--- src/rtl/mem_lsu.sv ---
// -----------------------------------------------------------------------------
// mem_lsu
//   MEM-stage load/store unit. Takes the access held in the EX/MEM register,
//   runs it on a req/gnt/rvalid data bus and returns the lane-selected,
//   sign/zero-extended load result to MEM/WB. lsu_stall holds the pipeline
//   until the access completes; misaligned or illegal accesses raise a
//   one-cycle lsu_fault instead of touching the bus.
//
// Ports
//   clk, rst        clock (rising edge), asynchronous active-low reset
//   me_mem_read     load in MEM stage (wins over me_mem_write)
//   me_mem_write    store in MEM stage
//   me_funct3       RV32I access size/sign
//   me_addr         effective byte address
//   me_wdata        store data, LSB aligned
//   me_mem_data     registered, formatted load result
//   lsu_stall       pipeline hold
//   lsu_fault       1-cycle fault pulse
//   dbus_*          data bus request side / response side
// -----------------------------------------------------------------------------
module mem_lsu #(
  parameter logic [31:0] RESET_DATA = 32'h0
) (
  input  logic        clk,
  input  logic        rst,
  input  logic        me_mem_read,
  input  logic        me_mem_write,
  input  logic [2:0]  me_funct3,
  input  logic [31:0] me_addr,
  input  logic [31:0] me_wdata,
  output logic [31:0] me_mem_data,
  output logic        lsu_stall,
  output logic        lsu_fault,
  output logic        dbus_req,
  output logic        dbus_we,
  output logic [3:0]  dbus_be,
  output logic [31:0] dbus_addr,
  output logic [31:0] dbus_wdata,
  input  logic        dbus_gnt,
  input  logic        dbus_rvalid,
  input  logic [31:0] dbus_rdata
);

  typedef enum logic [1:0] {
    S_IDLE,
    S_REQ,
    S_WAIT,
    S_DONE
  } state_t;

  state_t      state;
  logic        is_load_q;
  logic [2:0]  f3_q;
  logic [1:0]  off_q;

  logic        acc_valid;
  logic        legal_f3;
  logic        misaligned;
  logic        acc_fault;
  logic        start;
  logic [3:0]  be_n;
  logic [31:0] wdata_n;
  logic [7:0]  lane_b;
  logic [15:0] lane_h;
  logic [31:0] load_fmt;

  // Access decode in IDLE; a set read masks a simultaneous write.
  always_comb begin
    acc_valid = me_mem_read | me_mem_write;
    legal_f3  = 1'b0;
    if (me_mem_read) begin
      case (me_funct3)
        3'b000, 3'b001, 3'b010, 3'b100, 3'b101: legal_f3 = 1'b1;
        default:                                legal_f3 = 1'b0;
      endcase
    end else begin
      case (me_funct3)
        3'b000, 3'b001, 3'b010: legal_f3 = 1'b1;
        default:                legal_f3 = 1'b0;
      endcase
    end
    misaligned = ((me_funct3[1:0] == 2'b01) && me_addr[0]) ||
                 ((me_funct3[1:0] == 2'b10) && (me_addr[1:0] != 2'b00));
    acc_fault  = acc_valid && (!legal_f3 || misaligned);
    start      = (state == S_IDLE) && acc_valid && !acc_fault;
  end

  // Stall is combinational so the issuing cycle already holds the pipeline;
  // forced low while reset is asserted.
  always_comb begin
    lsu_stall = rst && (start || (state == S_REQ) || (state == S_WAIT));
  end

  // Store lane placement; loads always request the full word.
  always_comb begin
    be_n    = 4'b1111;
    wdata_n = me_wdata;
    if (!me_mem_read) begin
      case (me_funct3[1:0])
        2'b00: begin
          be_n    = 4'b0001 << me_addr[1:0];
          wdata_n = {4{me_wdata[7:0]}};
        end
        2'b01: begin
          be_n    = 4'b0011 << me_addr[1:0];
          wdata_n = {2{me_wdata[15:0]}};
        end
        default: ;
      endcase
    end
  end

  // Load lane select and extension, driven by the latched access.
  always_comb begin
    case (off_q)
      2'd0:    lane_b = dbus_rdata[7:0];
      2'd1:    lane_b = dbus_rdata[15:8];
      2'd2:    lane_b = dbus_rdata[23:16];
      default: lane_b = dbus_rdata[31:24];
    endcase
    lane_h = off_q[1] ? dbus_rdata[31:16] : dbus_rdata[15:0];
    case (f3_q)
      3'b000:  load_fmt = {{24{lane_b[7]}}, lane_b};
      3'b001:  load_fmt = {{16{lane_h[15]}}, lane_h};
      3'b100:  load_fmt = {24'h0, lane_b};
      3'b101:  load_fmt = {16'h0, lane_h};
      default: load_fmt = dbus_rdata;
    endcase
  end

  always_ff @(posedge clk or negedge rst) begin
    if (!rst) begin
      state       <= S_IDLE;
      is_load_q   <= 1'b0;
      f3_q        <= '0;
      off_q       <= '0;
      me_mem_data <= RESET_DATA;
      lsu_fault   <= 1'b0;
      dbus_req    <= 1'b0;
      dbus_we     <= 1'b0;
      dbus_be     <= '0;
      dbus_addr   <= '0;
      dbus_wdata  <= '0;
    end else begin
      lsu_fault <= 1'b0;
      case (state)
        S_IDLE: begin
          if (start) begin
            is_load_q  <= me_mem_read;
            f3_q       <= me_funct3;
            off_q      <= me_addr[1:0];
            dbus_req   <= 1'b1;
            dbus_we    <= !me_mem_read;
            dbus_be    <= be_n;
            dbus_addr  <= {me_addr[31:2], 2'b00};
            dbus_wdata <= wdata_n;
            state      <= S_REQ;
          end else if (acc_fault) begin
            lsu_fault <= 1'b1;
            if (me_mem_read) me_mem_data <= RESET_DATA;
          end
        end
        S_REQ: begin
          if (dbus_gnt) begin
            dbus_req <= 1'b0;
            if (!is_load_q) begin
              state <= S_DONE;
            end else if (dbus_rvalid) begin
              // Zero-latency response arrives together with the grant.
              me_mem_data <= load_fmt;
              state       <= S_DONE;
            end else begin
              state <= S_WAIT;
            end
          end
        end
        S_WAIT: begin
          if (dbus_rvalid) begin
            me_mem_data <= load_fmt;
            state       <= S_DONE;
          end
        end
        default: state <= S_IDLE;
      endcase
    end
  end

endmodule

--- config.mk ---
export PLATFORM = ihp-sg13g2
export DESIGN_NAME = mem_lsu
export DESIGN_NICKNAME = d
export VERILOG_FILES = /design/src/rtl/mem_lsu.sv
export SDC_FILE = /design/constraint.sdc
export NUM_CORES = 1
export LEC_CHECK = 0
export ABC_AREA = 1
export BUFFER_PORTS_ARGS = -buffer_cell sg13g2_buf_2
export CORE_MARGIN = 22
export CORE_UTILIZATION = 51
export DETAILED_ROUTE_END_ITERATION = 6
export PLACE_DENSITY = 0.8
export SLEW_MARGIN = 20
export SYNTH_ARGS = -nofsm -noshare
export SYNTH_HDL_FRONTEND = slang
export SYNTH_SLANG_ARGS = --single-unit
--- constraint.sdc ---
create_clock -name clk -period 1.77 [get_ports clk]
set_clock_uncertainty 0.15 [all_clocks]
set_input_delay 0.354 -clock clk [delete_from_list [all_inputs] [get_ports clk]]
set_output_delay 0.354 -clock clk [all_outputs]
set_load 0.01 [all_outputs]
==> results.md, run 1 <==
* MaxCap Viol Count at 0
* Clk sink count at 109
* #FFs+latches synth at 109
* Share of layout cells above drive strength 1 at 0.285
* Metal4 wire length at 567 um
* XOR/XNOR Fraction of Synth Area at 0.00297
* Final setup TNS at 0 ps
* Vias in the first global route at 5,067
* Max_slew headroom at 0.875
* Fmax at 608 MHz
* Starting density of the core at 0.520
* Tcrit/Tclk final at 0.929
* Placed inst area at 11,700 um2
* Final Util at 0.644
* Main combinational cell family by area after synthesis: simple AND/OR/NAND/NOR gates
* Wirelength per Cell at 28.6 um
* Worst-Margin Slew at 314 ps
* Top cells by area, synth: dfrbpq_1 (55%), nand2_1 (13%), mux2_1 (7.4%)
* Register area share after synthesis at 0.546
* CTS Hold Bufs at 0
* Metal3 wire length at 11.7 mm
* Port Buffers at 206
* CP required at 1270 ps
* Clock power frac at 0.131
* Critical path arrival at 1140 ps
* RSZ-0062 raised after global routing: false
* CP Class: reg2out
* Core footprint at 18,800 um2
* Synth top area share at 0.546
* Clock Tree Buf Depth at 2
* Fin area at 12,100 um2
* Die width at 183 um
* Final hold vios at 0
* Clock slew at reported path FFs at 40 ps
* Ys Warns at 1
* Mapped Cells at 585
* CP Capture Type: primary output
* Tapcells at 0
* DR iter-0 viols at 227
* Synthesis-to-layout area growth at 23.7%
* Total number of vias at 4,843
* Nets at 952
* Ant. Diodes at 0
* Post-Syn Area at 9790 um2
* Initial antenna violation count at 0
* GRT Overall Usage at 0.0962
* Post-DP HPWL at 20.6 mm
* Inst Count DP at 826
* Site Rows at 36
* Sequential Power Share at 0.548
* Status: finished, violations left
* Non-Filler Instances at 848
* Total Routed Length at 24.2 mm
* Sw Share at 0.279
* Die span in y at 183 um
* DR pass1 iterations at 4
* First-pass GRT wire length at 35.9 mm
* Power per cell area at 794 nW/um2
* CTS H-tree depth at 4
* Max-fanout violation count at 1
* Simple logic cell fraction of the synthesized area at 0.199
* Routability-driven placement congestion ratio at 0.622
* CTS Buf Count at 17
* Max VDD drop at 0.0165 V
* Compound-gate portion of the synthesized area at 0.101
* DRC Markers at 0
* Yosys cell types at 28
* Max Slew Vio Count at 0
* Violated checks: max-fanout violations
* Combinational share of power at 0.321
* Post-synthesis mux area share at 0.0742
* Crit path max fanout at 4
* Mean Syn Cell Area at 16.7 um2
* Biggest area consumer among synthesized cells: dfrbpq_1
* Leak pwr at 493 nW
* Top routing layer in use: Metal4
* Root buf cell: buf_4
* Setup violators final at 0
* Critical Path Source Type: register
* I/O Pins at 209
* Pint at 6.93 mW
* Pin count of the biggest net entering global routing at 17
* Final ANT Viol Nets at 0
* Sw Pwr at 2.68 mW
* Dominant synthesized flop cell: dfrbpq_1
* Min-delay worst type: in2reg
* TritonCTS clock tree: built
* Die area at 33,300 um2
* Worst skew pair latency at 340 ps
* Fin crit period at 1640 ps
* Power Total at 9.62 mW
* GRT overflow at 0
* Metal2 WL at 12.0 mm
* Drt via density at 5.71
==> cells in the mapped netlist, types with 2 or more instances <==
cell	n
nand2_1	177
nor2_2	2
nand2b_1	22
a22oi_1	31
buf_2	8
nor2_1	27
nand3_1	13
a21oi_1	36
mux2_1	40
buf_8	5
o21ai_1	26
a21oi_2	2
nand3b_1	2
buf_4	9
nor2b_1	4
nand2_2	4
a21o_1	5
buf_16	2
dfrbpq_1	109
inv_1	42
inv_2	5
buf_1	8
==> cell type report <==
type | instances | area, um2
fillers | 976 | 6700
flip-flops and latches | 109 | 5340
multi-input cells | 395 | 3700
repair buffers | 274 | 2370
clock buffers | 17 | 392
inverters | 48 | 276
clock inverters | 3 | 16.3
tie cells | 2 | 14.5
==> metrics by stage <==
step                      hold WS (ps)  setup slack (ps)
after global placement             133               109
after floorplan                    127               215
after global routing              18.6              14.2
after CTS                         26.2              49.1
after detailed placement           133              41.1
final                             43.6               126
==> power groups by stage <==
stage	clock [mW]	combinational, mW	sequential (mW)
after floorplan	0	1.72	5.38
after global placement	0	2.99	5.28
after detailed placement	0	3.10	5.30
after CTS	1.29	3.10	5.28
after global routing	1.37	3.40	5.36
final	1.26	3.08	5.27
==> layer usage <==
layer	vias to the layer above	track usage
Metal4	0	0.000677
Metal3	112	0.163
Metal2	2222	0.228
Metal1	2509	-
Metal5	-	0
==> placed cells by master, fill, tap and decap left out <==
cell type and n:
inv_2 5, nand3b_1 2, nand2_1 177, nor2_1 27
xor2_1 1, a21oi_1 35, a21o_1 5, a21oi_2 3
a22oi_1 31, mux2_1 40, buf_8 16, tielo 2
xnor2_1 1, o21ai_1 26, nand3_1 13, nand2_2 4
nor2b_2 1, nor2_2 2, inv_4 1, dfrbpq_1 109
buf_2 208, nand2b_1 22, inv_1 45, nand4_1 1
buf_1 65, buf_4 2, nor2b_1 4
==> path summary, 6_finish.rpt <==
kind	slack (ps)	endpoint	cells past startpoint	startpoint
worst max register to register	180	dbus_wdata[18]	10	state[1]
max in group asynchronous	820	me_mem_data[21]	3	rst
worst min-delay path	40	dbus_wdata[19]	3	me_wdata[19]
worst max-delay path	130	lsu_stall	6	state[1]
worst min register to register	150	me_mem_data[28]	2	me_mem_data[28]
min in group asynchronous	280	dbus_addr[5]	2	rst
==> flip-flops by register name (all words and copies together) (netlist names) <==
signal	flops
dbus_wdata	32
me_mem_data	32
dbus_addr	30
dbus_be	4
f3_q	3
off_q	2
state	2
dbus_req	1
dbus_we	1
is_load_q	1
lsu_fault	1
==> worst max-delay path, cell delays in order, from the launching register on <==
cell and delay, ps:
dfrbpq_1 220, inv_2 60, nand2_1 80, a21oi_2 90
nand3_1 160, a21oi_2 100, buf_2 90
==> cells by family after synthesis <==
| kind of cell | count (synthesis) |
|---|---|
| mux | 40 |
| xor+xnor | 2 |
| simple gates | 253 |
| flops | 109 |
| buf+inv | 80 |
| compound gates | 100 |
| other cells | 1 |
==> repair_timing <==
action / CTS / global route
setup endpoints to repair: 0 / 1
resized for setup: 0 / 1
setup buffers: 0 / 2
(Power assumes the default switching activity.)
==> run 2, diff against run 1 <==
RECOVER_POWER = 100   (was unset)
==> run 2 against run 1 <==
  * The run still ends with max-fanout violations unresolved
  * Critical path depth is 4 higher
  * Non-clock buffer count stayed put
  * Register-to-register slack worse by 90 ps
  * Sequential power is essentially flat
  * Die area did not move
  * Clock-buffer cell count stayed put
  * Combinational power down 6.8%
  * Via count decreased by 0.60%
  * Largest power group unchanged
==> results.md, run 2 (synthesized netlist as in run 1, its figures left out) <==
* Biggest regs: dbus_wdata x32, me_mem_data x32, dbus_addr x30 (unchanged)
* GRT overflow at 0 (unchanged)
* RSZ-0062 raised after global routing: false (unchanged)
* GRT Overall Usage at 0.0962 (unchanged)
* Critical Path Source Type: register (unchanged)
* CTS Buf Count at 17 (unchanged)
* Root buf cell: buf_4 (unchanged)
* Worst-Margin Slew at 313 ps (was 314 ps)
* Dpl ws at 41.1 ps (unchanged)
* Most common cell after layout, fill and taps aside: nand2_1 (was buf_2)
* Wirelength per Cell at 28.6 um (about the same)
* Fmax at 595 MHz (was 608 MHz)
* CP Capture Type: register (was primary output)
* Clock slew at reported path FFs at 40 ps (about the same)
* DRC Markers at 0 (unchanged)
* Final hold vios at 0 (unchanged)
* Fin crit period at 1680 ps (was 1640 ps)
* I/O Pins at 209 (unchanged)
* Final Hold Slack at 45.4 ps (was 43.6 ps)
* Routability-driven placement congestion ratio at 0.622 (unchanged)
* Max-fanout violation count at 1 (unchanged)
* DR pass1 iterations at 4 (unchanged)
* Worst skew pair latency at 340 ps (about the same)
* Total number of vias at 4,814 (was 4,843)
* Max Slew Vio Count at 0 (unchanged)
* Power per cell area at 788 nW/um2 (was 794 nW/um2)
* CTS H-tree depth at 4 (unchanged)
* TritonCTS clock tree: built (unchanged)
* Max_slew headroom at 0.875 (about the same)
* Nets at 952 (unchanged)
* DR iter-0 viols at 238 (was 227)
* Post-DP HPWL at 20.6 mm (unchanged)
* Core footprint at 18,800 um2 (unchanged)
* Drt via density at 5.68 (was 5.71)
* Setup violators final at 0 (unchanged)
* Crit path max fanout at 8 (was 4)
* Share of layout cells above drive strength 1 at 0.158 (was 0.285)
* CP Class: reg2reg (was reg2out)
* Port Buffers at 206 (unchanged)
* Final Util at 0.633 (was 0.644)
* Clock Tree Buf Depth at 2 (unchanged)
* Min-delay worst type: in2reg (unchanged)
* Tcrit/Tclk final at 0.950 (was 0.929)
* First-pass GRT wire length at 35.9 mm (unchanged)
* Worst Slack Setup Final at 89.3 ps (was 126 ps)
* Die span in y at 183 um (unchanged)
* Critical path arrival at 1730 ps (was 1140 ps)
* Final setup TNS at 0 ps (unchanged)
* Vias in the first global route at 5,067 (unchanged)
* Power Total at 9.39 mW (was 9.62 mW)
* Max VDD drop at 0.0171 V (was 0.0165 V)
* Initial antenna violation count at 0 (unchanged)
* MaxCap Viol Count at 0 (unchanged)
* CTS Hold Bufs at 0 (unchanged)
* Starting density of the core at 0.520 (unchanged)
* CP required at 1820 ps (was 1270 ps)
* Status: finished, violations left (unchanged)
* Violated checks: max-fanout violations (unchanged)
* Synthesis-to-layout area growth at 21.6% (was 23.7%)
* Ant. Diodes at 0 (unchanged)
* Final ANT Viol Nets at 0 (unchanged)
* Site Rows at 36 (unchanged)
* Most frequent cells in the layout: nand2_1 (179), buf_1 (169), dfrbpq_1 (109), buf_2 (105), inv_1 (46) (was buf_2 (208), nand2_1 (177), dfrbpq_1 (109), buf_1 (65), inv_1 (45))
* Die width at 183 um (unchanged)
* Total Routed Length at 24.3 mm (was 24.2 mm)
* Tapcells at 0 (unchanged)
* Die area at 33,300 um2 (unchanged)
* Leak pwr at 491 nW (was 493 nW)
* Clk sink count at 109 (unchanged)
* Pin count of the biggest net entering global routing at 17 (unchanged)
run 2: worst paths after layout:
check                           startpoint              end  depth (start not counted)  slack [ps]
max                               state[1]   dbus_wdata[17]                         10          90
min                           me_wdata[30]   dbus_wdata[30]                          3          50
max reg2reg                       state[1]   dbus_wdata[17]                         10          90
min reg2reg                me_mem_data[19]  me_mem_data[19]                          2         140
max in group asynchronous              rst  me_mem_data[21]                          3         740
min in group asynchronous              rst       dbus_be[1]                          2         360
run 2: critical path: stages (launching register included):
cell and delay, ps:
dfrbpq_1 220, inv_2 60, nand2_1 80, a21oi_2 90, nand3_1 170, buf_1 110, buf_1 150, buf_2 150
buf_1 150, buf_1 130, a22oi_1 100
run 2: layer usage:
metal,track usage,wire length (um),share of wire,vias to the layer above
Metal5,0,12,0.00049,-
Metal1,-,-,-,2509
Metal3,0.163,11700,0.48,94
Metal4,0.000677,439,0.018,2
Metal2,0.228,12100,0.50,2209
run 2: report_power, final:
group	total (mW)	internal [mW]	switching, mW
sequential	5.26	4.84	0.414
combinational	2.87	1.19	1.68
clock	1.26	0.688	0.568
run 2: final cells by class:
cell class,instances,area [um2]
flip-flops and latches,109,5340
tie cells,2,14.5
repair buffers,274,2180
fillers,1031,6910
clock buffers,17,392
clock inverters,3,16.3
multi-input cells,395,3690
inverters,48,274
run 2: through the flow:
stage,cell area [um2],std cells
after floorplan,9800,586
after global placement,11700,826
after detailed placement,11700,826
after CTS,12100,846
after global routing,11900,848
final,11900,848
run 2: repair_timing:
item                                    4_1_cts  5_1_grt
setup buffers                                 0        2
resized for setup                             0        1
endpoints found under the setup margin        0        1
endpoints found under the hold margin         0        0
==> run 3, diff against run 2 <==
RECOVER_POWER = 50   (was 100)
==> run 3 against run 2 <==
  * The run still ends with max-fanout violations unresolved
  * Final area up 0.96%
  * Core utilization up 0.61 points
  * Cell count unchanged
  * Wire length down 0.23%
  * Highest routed layer is now Metal4
  * Combinational power up 4%
  * Worst setup slack better by 39 ps
  * Clock power about the same
==> results.md, run 3 (synthesized netlist as in run 1, its figures left out) <==
* Core footprint at 18,800 um2 (unchanged)
* Power per cell area at 791 nW/um2 (was 788 nW/um2)
* Ant. Diodes at 0 (unchanged)
* CTS Hold Bufs at 0 (unchanged)
* CTS H-tree depth at 4 (unchanged)
* I/O Pins at 209 (unchanged)
* Crit path max fanout at 4 (was 8)
* Die area at 33,300 um2 (unchanged)
* Initial antenna violation count at 0 (unchanged)
* Cell mode on critical path: a21oi_2 (was buf_1)
* CP max stage delay at 220 ps (about the same)
* Tapcells at 0 (unchanged)
* Power Total at 9.51 mW (was 9.39 mW)
* Total number of vias at 4,808 (was 4,814)
* Post-DP HPWL at 20.6 mm (unchanged)
* MaxCap Viol Count at 0 (unchanged)
* Max_slew headroom at 0.878 (was 0.875)
* Clk sink count at 109 (unchanged)
* Routability-driven placement congestion ratio at 0.622 (unchanged)
* Final hold vios at 0 (unchanged)
* Critical path arrival at 1140 ps (was 1730 ps)
* Vias in the first global route at 5,067 (unchanged)
* Final ANT Viol Nets at 0 (unchanged)
* GRT overflow at 0 (unchanged)
* Min-delay worst type: in2reg (unchanged)
* Starting density of the core at 0.520 (unchanged)
* Max VDD drop at 0.0165 V (was 0.0171 V)
* Synthesis-to-layout area growth at 22.8% (was 21.6%)
* Placed inst area at 11,700 um2 (unchanged)
* CP required at 1270 ps (was 1820 ps)
* Violated checks: max-fanout violations (unchanged)
* CP Class: reg2out (was reg2reg)
* Fin area at 12,000 um2 (was 11,900 um2)
* Wirelength per Cell at 28.6 um (about the same)
* Worst skew pair latency at 340 ps (about the same)
* First-pass GRT wire length at 35.9 mm (unchanged)
* Leak pwr at 492 nW (was 491 nW)
* CP Capture Type: primary output (was register)
* Final setup TNS at 0 ps (unchanged)
* Crit path max-delay family: simple AND/OR/NAND/NOR gates (was buffers and inverters)
* Max Slew Vio Count at 0 (unchanged)
* CP Cell Sequence: inv_2 > nand2_1 > a21oi_2 > nand3_1 > a21oi_2 > buf_2 (was inv_2 > nand2_1 > a21oi_2 > nand3_1 > buf_1 > buf_1 > buf_2 > buf_1 > buf_1 > a22oi_1)
* RSZ-0062 raised after global routing: false (unchanged)
* Total Routed Length at 24.2 mm (was 24.3 mm)
* Most common cell after layout, fill and taps aside: nand2_1 (unchanged)
* CTS Buf Count at 17 (unchanged)
* Biggest regs: dbus_wdata x32, me_mem_data x32, dbus_addr x30 (unchanged)
* Drt via density at 5.67 (was 5.68)
* Setup violators final at 0 (unchanged)
* Clock slew at reported path FFs at 40 ps (about the same)
* Worst-Margin Slew at 306 ps (was 313 ps)
* Buffers plus inverters on the worst setup path at 2 (was 6)
* GRT Overall Usage at 0.0962 (unchanged)
* TritonCTS clock tree: built (unchanged)
* Share of layout cells above drive strength 1 at 0.225 (was 0.158)
* Die span in y at 183 um (unchanged)
* Root buf cell: buf_4 (unchanged)
* DRC Markers at 0 (unchanged)
* Port Buffers at 206 (unchanged)
* Pin count of the biggest net entering global routing at 17 (unchanged)
* Nets at 952 (unchanged)
* Clock Tree Buf Depth at 2 (unchanged)
* Critical Path Source Type: register (unchanged)
* DR pass1 iterations at 4 (unchanged)
* Most frequent cells in the layout: nand2_1 (177), buf_2 (157), buf_1 (116), dfrbpq_1 (109), inv_1 (45) (was nand2_1 (179), buf_1 (169), dfrbpq_1 (109), buf_2 (105), inv_1 (46))
* Tcrit/Tclk final at 0.928 (was 0.950)
* Fmax at 609 MHz (was 595 MHz)
* Die width at 183 um (unchanged)
* Status: finished, violations left (unchanged)
* Site Rows at 36 (unchanged)
* Fin crit period at 1640 ps (was 1680 ps)
* Max-fanout violation count at 1 (unchanged)
* CP max stage cell: dfrbpq_1 (unchanged)
* DR iter-0 viols at 210 (was 238)
-- run 3: final timing paths --
| path | depth (start not counted) | slack [ps] | start | endpoint |
|---|---|---|---|---|
| worst max-delay path | 6 | 130 | state[1] | lsu_stall |
| worst min register to register | 2 | 140 | me_mem_data[19] | me_mem_data[19] |
| worst max register to register | 10 | 190 | state[1] | dbus_wdata[17] |
| min in group asynchronous | 2 | 350 | rst | dbus_be[1] |
| max in group asynchronous | 3 | 750 | rst | me_mem_data[23] |
| worst min-delay path | 3 | 40 | me_wdata[19] | dbus_wdata[19] |
-- run 3: per-layer routing --
layer | GRT usage | wire length (um) | vias to the layer above
Metal5 | 0 | 0 | -
Metal4 | 0.000677 | 543 | 0
Metal3 | 0.163 | 11600 | 107
Metal2 | 0.228 | 12000 | 2192
Metal1 | - | - | 2509
-- run 3: report_power, final --
group	internal, mW	total [mW]	switching, mW
clock	0.688	1.25	0.565
sequential	4.84	5.26	0.420
combinational	1.31	2.99	1.68
-- run 3: timing repair --
item                                    CTS  global route
endpoints found under the setup margin    0             1
gates resized for setup                   0             1
setup buffers                             0             2
-- run 3: metrics by stage --
| stage | setup slack [ps] | util | hold slack, ps | instances |
|---|---|---|---|---|
| 2_1_floorplan | 215 | - | 127 | 586 |
| 3_3_place_gp | 109 | 0.621 | 133 | 826 |
| 3_5_place_dp | 41.1 | 0.621 | 133 | 826 |
| 4_1_cts | 49.1 | 0.643 | 26.2 | 846 |
| 5_1_grt | 13.7 | 0.639 | 18.6 | 848 |
| 6_report | 128 | 0.639 | 44.9 | 848 |
-- run 3: cell type report --
type,count,area (um2)
flip-flops and latches,109,5340
tie cells,2,14.5
fillers,1001,6790
multi-input cells,395,3700
clock buffers,17,392
inverters,48,276
clock inverters,3,16.3
repair buffers,274,2280
-- run 3: worst register-to-register path, stage by stage, from the launching register on --
cell      delay [ps]
dfrbpq_1         220
inv_2             60
nand2_1           80
a21oi_2           90
nand3_1          160
buf_1            110
buf_4            100
buf_2            110
buf_1            140
buf_1            130
a22oi_1          100
